**src/rtl/fosfor_present_core.sv**
```systemverilog
`default_nettype none
// ============================================================================
// Module   : fosfor_present_core
// Brief    : Iterative PRESENT-80/128 block cipher, one round per clock, with a
//            narrow shift-register bus for key/block load and ciphertext read.
//            Option macro FOSFOR_PRESENT_KEY_RETAIN_EN adds a shadow key.
// Revision : 1.0
// ============================================================================
module fosfor_present_core #(
  parameter int KEY_W = 80,
  parameter int BUS_W = 8
) (
  input  logic             Clk_k,
  input  logic             Reset_rn,
  input  logic [BUS_W-1:0] Data_ib,
  input  logic             KeyWr_i,
  input  logic             DataWr_i,
  input  logic             DataRd_i,
  input  logic             Start_i,
  output logic [BUS_W-1:0] Data_ob,
  output logic             Busy_o,
  output logic             Done_o
);

  localparam logic [1:0] c_ST_IDLE  = 2'd0;
  localparam logic [1:0] c_ST_RUN   = 2'd1;
  localparam logic [1:0] c_ST_FINAL = 2'd2;
  localparam logic [4:0] c_RC_LAST  = 5'd31;

  function automatic logic [3:0] f_sbox(input logic [3:0] x);
    case (x)
      4'h0:    f_sbox = 4'hC;
      4'h1:    f_sbox = 4'h5;
      4'h2:    f_sbox = 4'h6;
      4'h3:    f_sbox = 4'hB;
      4'h4:    f_sbox = 4'h9;
      4'h5:    f_sbox = 4'h0;
      4'h6:    f_sbox = 4'hA;
      4'h7:    f_sbox = 4'hD;
      4'h8:    f_sbox = 4'h3;
      4'h9:    f_sbox = 4'hE;
      4'hA:    f_sbox = 4'hF;
      4'hB:    f_sbox = 4'h8;
      4'hC:    f_sbox = 4'h4;
      4'hD:    f_sbox = 4'h7;
      4'hE:    f_sbox = 4'h1;
      default: f_sbox = 4'h2;
    endcase
  endfunction

  logic [1:0]       r_fsm;
  logic [1:0]       w_fsm_nxt;
  logic [4:0]       r_rc;
  logic [63:0]      r_state;
  logic [KEY_W-1:0] r_key;
  logic             r_done;
  logic [63:0]      w_rk;
  logic [63:0]      w_add;
  logic [63:0]      w_sub;
  logic [63:0]      w_perm;
  logic [KEY_W-1:0] w_key_upd;

  assign w_rk  = r_key[KEY_W-1 -: 64];
  assign w_add = r_state ^ w_rk;

  generate
    for (genvar gi = 0; gi < 16; gi++) begin : g_sbox
      assign w_sub[4*gi +: 4] = f_sbox(w_add[4*gi +: 4]);
    end
    // Bit i moves to i*16 mod 63; bit 63 stays in place.
    for (genvar gb = 0; gb < 64; gb++) begin : g_player
      localparam int c_DST = (gb == 63) ? 63 : ((gb * 16) % 63);
      assign w_perm[c_DST] = w_sub[gb];
    end
  endgenerate

  generate
    if (KEY_W == 128) begin : g_ks128
      logic [127:0] w_rot;
      assign w_rot     = {r_key[66:0], r_key[127:67]};
      assign w_key_upd = {f_sbox(w_rot[127:124]), f_sbox(w_rot[123:120]),
                          w_rot[119:67], w_rot[66:62] ^ r_rc, w_rot[61:0]};
    end else begin : g_ks80
      logic [79:0] w_rot;
      assign w_rot     = {r_key[18:0], r_key[79:19]};
      assign w_key_upd = {f_sbox(w_rot[79:76]), w_rot[75:20],
                          w_rot[19:15] ^ r_rc, w_rot[14:0]};
    end
  endgenerate

`ifdef FOSFOR_PRESENT_KEY_RETAIN_EN
  logic [KEY_W-1:0] r_key_sh;

  always_ff @(posedge Clk_k or negedge Reset_rn) begin
    if (!Reset_rn) begin
      r_key_sh <= '0;
    end else if ((r_fsm == c_ST_IDLE) && !Start_i && KeyWr_i) begin
      r_key_sh <= {r_key_sh[KEY_W-BUS_W-1:0], Data_ib};
    end
  end
`endif

  always_ff @(posedge Clk_k or negedge Reset_rn) begin
    if (!Reset_rn) begin
      r_fsm <= c_ST_IDLE;
    end else begin
      r_fsm <= w_fsm_nxt;
    end
  end

  always_comb begin
    w_fsm_nxt = r_fsm;
    case (r_fsm)
      c_ST_IDLE:  if (Start_i) w_fsm_nxt = c_ST_RUN;
      c_ST_RUN:   if (r_rc == c_RC_LAST) w_fsm_nxt = c_ST_FINAL;
      c_ST_FINAL: w_fsm_nxt = c_ST_IDLE;
      default:    w_fsm_nxt = c_ST_IDLE;
    endcase
  end

  always_ff @(posedge Clk_k or negedge Reset_rn) begin
    if (!Reset_rn) begin
      r_state <= '0;
      r_key   <= '0;
      r_rc    <= '0;
      r_done  <= 1'b0;
    end else begin
      r_done <= (r_fsm == c_ST_FINAL);
      case (r_fsm)
        c_ST_IDLE: begin
          // Start wins: bus writes and reads in the same cycle are dropped.
          if (Start_i) begin
            r_rc <= 5'd1;
`ifdef FOSFOR_PRESENT_KEY_RETAIN_EN
            r_key <= r_key_sh;
`endif
          end else begin
`ifndef FOSFOR_PRESENT_KEY_RETAIN_EN
            if (KeyWr_i) r_key <= {r_key[KEY_W-BUS_W-1:0], Data_ib};
`endif
            if (DataWr_i) begin
              r_state <= {r_state[63-BUS_W:0], Data_ib};
            end else if (DataRd_i) begin
              r_state <= {r_state[63-BUS_W:0], {BUS_W{1'b0}}};
            end
          end
        end
        c_ST_RUN: begin
          r_state <= w_perm;
          r_key   <= w_key_upd;
          r_rc    <= r_rc + 5'd1;
        end
        c_ST_FINAL: begin
          r_state <= r_state ^ w_rk;
          r_rc    <= '0;
        end
        default: begin
          r_rc <= '0;
        end
      endcase
    end
  end

  always_comb begin
    Busy_o  = (r_fsm != c_ST_IDLE);
    Done_o  = r_done;
    Data_ob = r_state[63 -: BUS_W];
  end

endmodule
`default_nettype wire

```
**config.mk**
```make
export PLATFORM = ihp-sg13g2
export DESIGN_NAME = fosfor_present_core
export DESIGN_NICKNAME = d
export VERILOG_FILES = /design/src/rtl/fosfor_present_core.sv
export SDC_FILE = /design/constraint.sdc
export NUM_CORES = 1
export LEC_CHECK = 0
export BUFFER_PORTS_ARGS = -buffer_cell sg13g2_buf_2
export CAP_MARGIN = 20
export CORE_MARGIN = 20
export CORE_UTILIZATION = 45
export DETAILED_ROUTE_END_ITERATION = 6
export SLEW_MARGIN = 15
export SYNTH_ARGS = -nofsm -noshare
export SYNTH_HDL_FRONTEND = slang
export SYNTH_SLANG_ARGS = --single-unit
```
**constraint.sdc**
```tcl
create_clock -name Clk_k -period 1.6 [get_ports Clk_k]
set_input_delay 0.32 -clock Clk_k [delete_from_list [all_inputs] [get_ports Clk_k]]
set_output_delay 0.32 -clock Clk_k [all_outputs]
set_load 0.05 [all_outputs]
```
==> flow_summary.yaml, run 1 <==
timing:
  timing.final.crit_share: 0.925
  relSlewSlack: 0.829
  fin_crit_ns: 1.48
  finClkSkew_ns: 0.00713
  setup_violations: 0
  clock.fmax_mhz: 676
  slew_viol_final: 0
  rsz0062_at_grt: "false"
  worst_pin_slew_ns: 0.428
  drv_fanout: 1
  worst_slack_ns: 0.120
  hold_violations: 0
  fin_tns_setup_ns: 0
logic_synthesis:
  syn-cell-area_um2: 20100
  yosys.cell_count.top_type: "a21oi_1"
  syn_nets: 1443
  synth_common_cells: "167 x a21oi_1, 152 x dfrbpq_1, 150 x o21ai_1"
  synthCells: 1429
  avgSynthCellArea_um2: 14.1
  yosys.area.top_type: "dfrbpq_1"
  ys_seq_area_frac: 0.370
  synth_seq_cells: 152
  ys_top_cells_by_area: "dfrbpq_1 37%, a21oi_1 7.5%, o21ai_1 6.8%, xnor2_1 6.5%, mux2_1 5.9%"
  synth-warning-count: 1
  synth_top_area_share: 0.370
  synth_cell_type_count: 31
  synth_ff_type: "dfrbpq_1"
cts:
  cts_resized: 0
  clockRootBuffer: "buf_8"
  postCtsSetupRepairBufs: 0
  cts_tree: "built"
  path_clk_slew_ns: 0.03
  clockBufferDepth: 3
  cts_made_buffers: 49
  cts.sinks: 152
  htreeDepth: 5
  clk_latency_ns: 0.38
  hold_buffers: 0
layout:
  nets: 1573
  fin_util: 0.507
  drive_above_1_share: 0.0677
  layout-area-overhead-vs-synth_pct: 10.6
  antenna_cells: 0
worst_hold_path:
  min_path_cells: 3
  hp-class: "primary input to flop"
global_routing:
  grt_pass1_vias: 10500
  use_metal3: 0.182
  gr-total-overflow: 0
  track_usage: 0.111
  grtUsagemetal4: 0.00180
  grt_pass1_wl_mm: 78.2
  metal2_usage: 0.268
  antenna_found_initial: 0
  grt_max_degree: 17
  busiest_layer: "Metal2"
critical_path:
  cp_max_fo: 7
  crit_buf_inv: 3
  cp-start-kind: "flop"
  critPathMaxStageDelay_ns: 0.25
  arrival_ns: 1.16
  worst_path_dominant_cell_family: "buffers and inverters"
  end_kind: "output port"
  cp_slowest_cell: "dfrbpq_1"
  rr_worst_depth: 7
  critPathRequiredTime_ns: 1.28
  crit_type: "flop to output port"
  worstPathCellList: "nor2_2 -> inv_1 -> buf_1 -> buf_2"
  path_depth: 4
floorplan:
  start_util: 0.459
  dieArea_um2: 63300
  die_width_um: 252
  io_pins: 24
  fp.dieH_um: 252
  n_tap_cell: 0
  core-area_um2: 43900
  num_rows: 55
routing:
  drtIter0Drc: 890
  drc: 0
  vias: 11100
  ant_nets: 0
  vias_per_cell: 7.07
  drt_pre_antenna_iters: 5
  routedWlPerCell_um: 33.7
  routed_wl_mm: 52.8
run_status:
  violations: "max-fanout violations"
  status: "finished with violations"
placed_design:
  place.detailed.hpwl_mm: 41.5
  port_buffers: 23
  pre_cts_ws_ns: 0.159
  gp_congestion: 0.513
flow_run:
  max-cap-violations: 0
[metrics by stage]
| step | std cells | hold slack [ns] | area (um2) |
|---|---|---|---|
| global route | 1565 | 0.161 | 22300 |
| detailed placement | 1508 | 0.308 | 20700 |
| global placement | 1508 | 0.305 | 20700 |
| finish | 1565 | 0.174 | 22300 |
| CTS | 1565 | 0.163 | 22300 |
| floorplan | 1429 | 0.280 | 20100 |
[cell usage in the layout, fill, tap and decap left out, drive strengths merged, types with 26 or more instances in the layout]
cell type	instances
nand3	54
a21oi	167
mux2	66
nor2	143
nor3	40
xor2	51
xnor2	90
a221oi	39
nand2	87
a22oi	50
nand2b	26
o21ai	150
dfrbpq	152
and2	35
buf	286
inv	55
[final cells by class]
cell class | count | area (um2)
Clock inverter | 8 | 43.5
Clock buffer | 49 | 1500
Sequential cell | 152 | 7450
Timing Repair Buffer | 237 | 1890
Inverter | 47 | 258
Fill cell | 2591 | 21600
Multi-Input combinational cell | 1072 | 11100
[cells by family after synthesis]
logic type,Yosys count,synth area share
xor+xnor,141,0.102
mux,66,0.0594
simple gates,451,0.189
flops,152,0.370
compound gates,414,0.203
buf+inv,205,0.0777
[routing by layer]
layer | part of all wire | wire [um]
Metal2 | 0.48 | 25100
Metal5 | 0.0016 | 86
Metal4 | 0.062 | 3280
Metal3 | 0.46 | 24400
[worst min-delay path: stages]
cell	delay (ns)
buf_2	0.07
nor2_1	0.07
nor3_1	0.05
[registers in the layout, summed over array words and instances, names as in the netlist]
| name | cells |
|---|---|
| Done_o | 1 |
| r_fsm | 2 |
| r_key | 80 |
| r_rc | 5 |
| r_state | 64 |
[path summary, 6_finish.rpt]
kind | to | slack (ns) | start
min in group asynchronous | r_key[64] | 0.36 | Reset_rn
max reg2reg | r_state[47] | 0.18 | r_fsm[0]
max | Busy_o | 0.12 | r_fsm[0]
max in group asynchronous | r_state[3] | 0.83 | Reset_rn
min | r_key[2] | 0.17 | Data_ib[2]
min reg2reg | r_state[4] | 0.31 | r_state[4]
Power of run 1 is not shown: default switching activity piles up to over one toggle a cycle in this logic, so the estimate is an artifact.
==> inputs of run 2 (changes only) <==
ABC_AREA = 1   (was unset)
==> run 2 against run 1 <==
  * The flow still finishes with violations (max-fanout violations)
  * Critical path type is now flop to flop
  * Cell count is 1.3% higher
  * Non-clock buffer count is 54 lower
  * Maximum frequency is 0.39% lower
==> flow_summary.yaml, run 2 <==
timing:
  drv_fanout: 1
  fin_tns_setup_ns: 0
  relSlewSlack: 0.831
  clock.fmax_mhz: 673
  worst_pin_slew_ns: 0.425
  timing.final.crit_share: 0.929
  slew_viol_final: 0
  setup_violations: 0
  hold_violations: 0
  finClkSkew_ns: 0.0173
  fin_crit_ns: 1.49
  rsz0062_at_grt: "false"
floorplan:
  core-area_um2: 42100
  dieArea_um2: 60900
  die_width_um: 247
  num_rows: 54
  n_tap_cell: 0
  io_pins: 24
  fp.dieH_um: 247
  start_util: 0.457
cts:
  htreeDepth: 5
  postCtsSetupRepairBufs: 0
  cts_resized: 0
  cts.sinks: 152
  clockRootBuffer: "buf_8"
  clk_latency_ns: 0.38
  hold_buffers: 0
  path_clk_slew_ns: 0.03
  cts_tree: "built"
  cts_made_buffers: 49
  clockBufferDepth: 3
layout:
  antenna_cells: 0
  final_common_cell: "nand2_1"
  regMostFlops: "r_key"
  fillers: 2531
  largest_reg_flops: 80
  reg.largest.list: "r_key x80, r_state x64, r_rc x5"
  drive_above_1_share: 0.105
  layout-area-overhead-vs-synth_pct: 9.73
  nets: 1593
  fin_util: 0.501
  design_area_um2: 21100
  final_cell_mix: "361 x nand2_1, 152 x dfrbpq_1, 133 x nand3_1, 133 x buf_1, 130 x o21ai_1"
logic_synthesis:
  ys_seq_area_frac: 0.387
  yosys.area.top_type: "dfrbpq_1"
  syn-cell-area_um2: 19300
  synth-warning-count: 1
  syn_nets: 1452
  synth_seq_cells: 152
  yosys.cell_count.top_type: "nand2_1"
  synth_top_area_share: 0.387
  synth_cell_type_count: 27
  avgSynthCellArea_um2: 13.4
  ys_top_cells_by_area: "dfrbpq_1 39%, nand2_1 14%, nand3_1 6.3%, o21ai_1 6.1%, xnor2_1 3.8%"
  synthCells: 1438
  synth_ff_type: "dfrbpq_1"
  synth_common_cells: "361 x nand2_1, 152 x dfrbpq_1, 133 x nand3_1"
routing:
  wl_metal3_mm: 22.2
  routedWlPerCell_um: 29.6
  ant_nets: 0
  vias_per_cell: 6.57
  vias: 10400
  drc: 0
  drt_pre_antenna_iters: 4
  metal4_length_mm: 2.19
  top_layer_used: "Metal5"
  wl_metal2_mm: 22.5
  drtIter0Drc: 745
  routed_wl_mm: 46.9
critical_path:
  crit_type: "flop to flop"
  cp_max_fo: 7
  arrival_ns: 1.75
  critPathRequiredTime_ns: 1.86
  end_kind: "flop"
  cp-start-kind: "flop"
global_routing:
  track_usage: 0.101
  gr-total-overflow: 0
  grt_pass1_wl_mm: 70.9
  antenna_found_initial: 0
  grt_pass1_vias: 10200
  grt_max_degree: 17
worst_hold_path:
  hp-class: "primary input to flop"
placed_design:
  port_buffers: 23
  dpl-instance-area_um2: 19600
  gp_congestion: 0.488
  place.detailed.hpwl_mm: 37.7
flow_run:
  max-cap-violations: 0
run_status:
  status: "finished with violations"
  violations: "max-fanout violations"
run 2: routing by layer:
metal / vias to the layer above / global-route usage
Metal4: 4 / 0.00214
Metal2: 4848 / 0.238
Metal3: 354 / 0.171
Metal5: - / 0
Metal1: 5200 / -
run 2: critical path, stage by stage (launching register included):
cell and delay (ns):
dfrbpq_1 0.20, inv_4 0.07, nor2_1 0.06, nor2_2 0.22, nand2_2 0.16, inv_4 0.08, buf_1 0.17, buf_1 0.18
buf_1 0.13, nand2_1 0.07, nand2_2 0.04
run 2: final cells by class:
cell class                      count  area (um2)  area share
Timing Repair Buffer              183        1480      0.0701
Sequential cell                   152        7450       0.353
Inverter                          131         760      0.0360
Clock inverter                      8        43.5     0.00206
Multi-Input combinational cell   1062        9890       0.468
Clock buffer                       49        1500      0.0712
run 2: per-stage QoR:
| step | worst slack [ns] | hold slack [ns] | instances |
|---|---|---|---|
| final | 0.114 | 0.158 | 1585 |
| after global routing | 0.0252 | 0.159 | 1585 |
| after CTS | 0.126 | 0.135 | 1585 |
| after detailed placement | 0.0599 | 0.308 | 1528 |
| after global placement | 0.0745 | 0.302 | 1527 |
| after floorplan | 0.497 | 0.286 | 1438 |
run 2: path summary, 6_finish.rpt:
kind / startpoint / end / slack (ns) / depth (start not counted)
worst max-delay path: r_fsm[1] / r_state[41] / 0.11 / 10
worst min-delay path: Start_i / r_fsm[0] / 0.16 / 3
worst max register to register: r_fsm[1] / r_state[41] / 0.11 / 10
worst min register to register: r_key[5] / r_key[13] / 0.30 / 2
max in group asynchronous: Reset_rn / r_state[18] / 0.87 / 3
min in group asynchronous: Reset_rn / r_state[15] / 0.38 / 2
run 2: logic make-up after synthesis:
| group | Yosys count | share of synthesized area |
|---|---|---|
| flops | 152 | 0.387 |
| simple gates | 659 | 0.276 |
| xor+xnor | 96 | 0.0724 |
| compound gates | 307 | 0.165 |
| buf+inv | 224 | 0.0995 |
Power of run 2 is left out for the same reason.
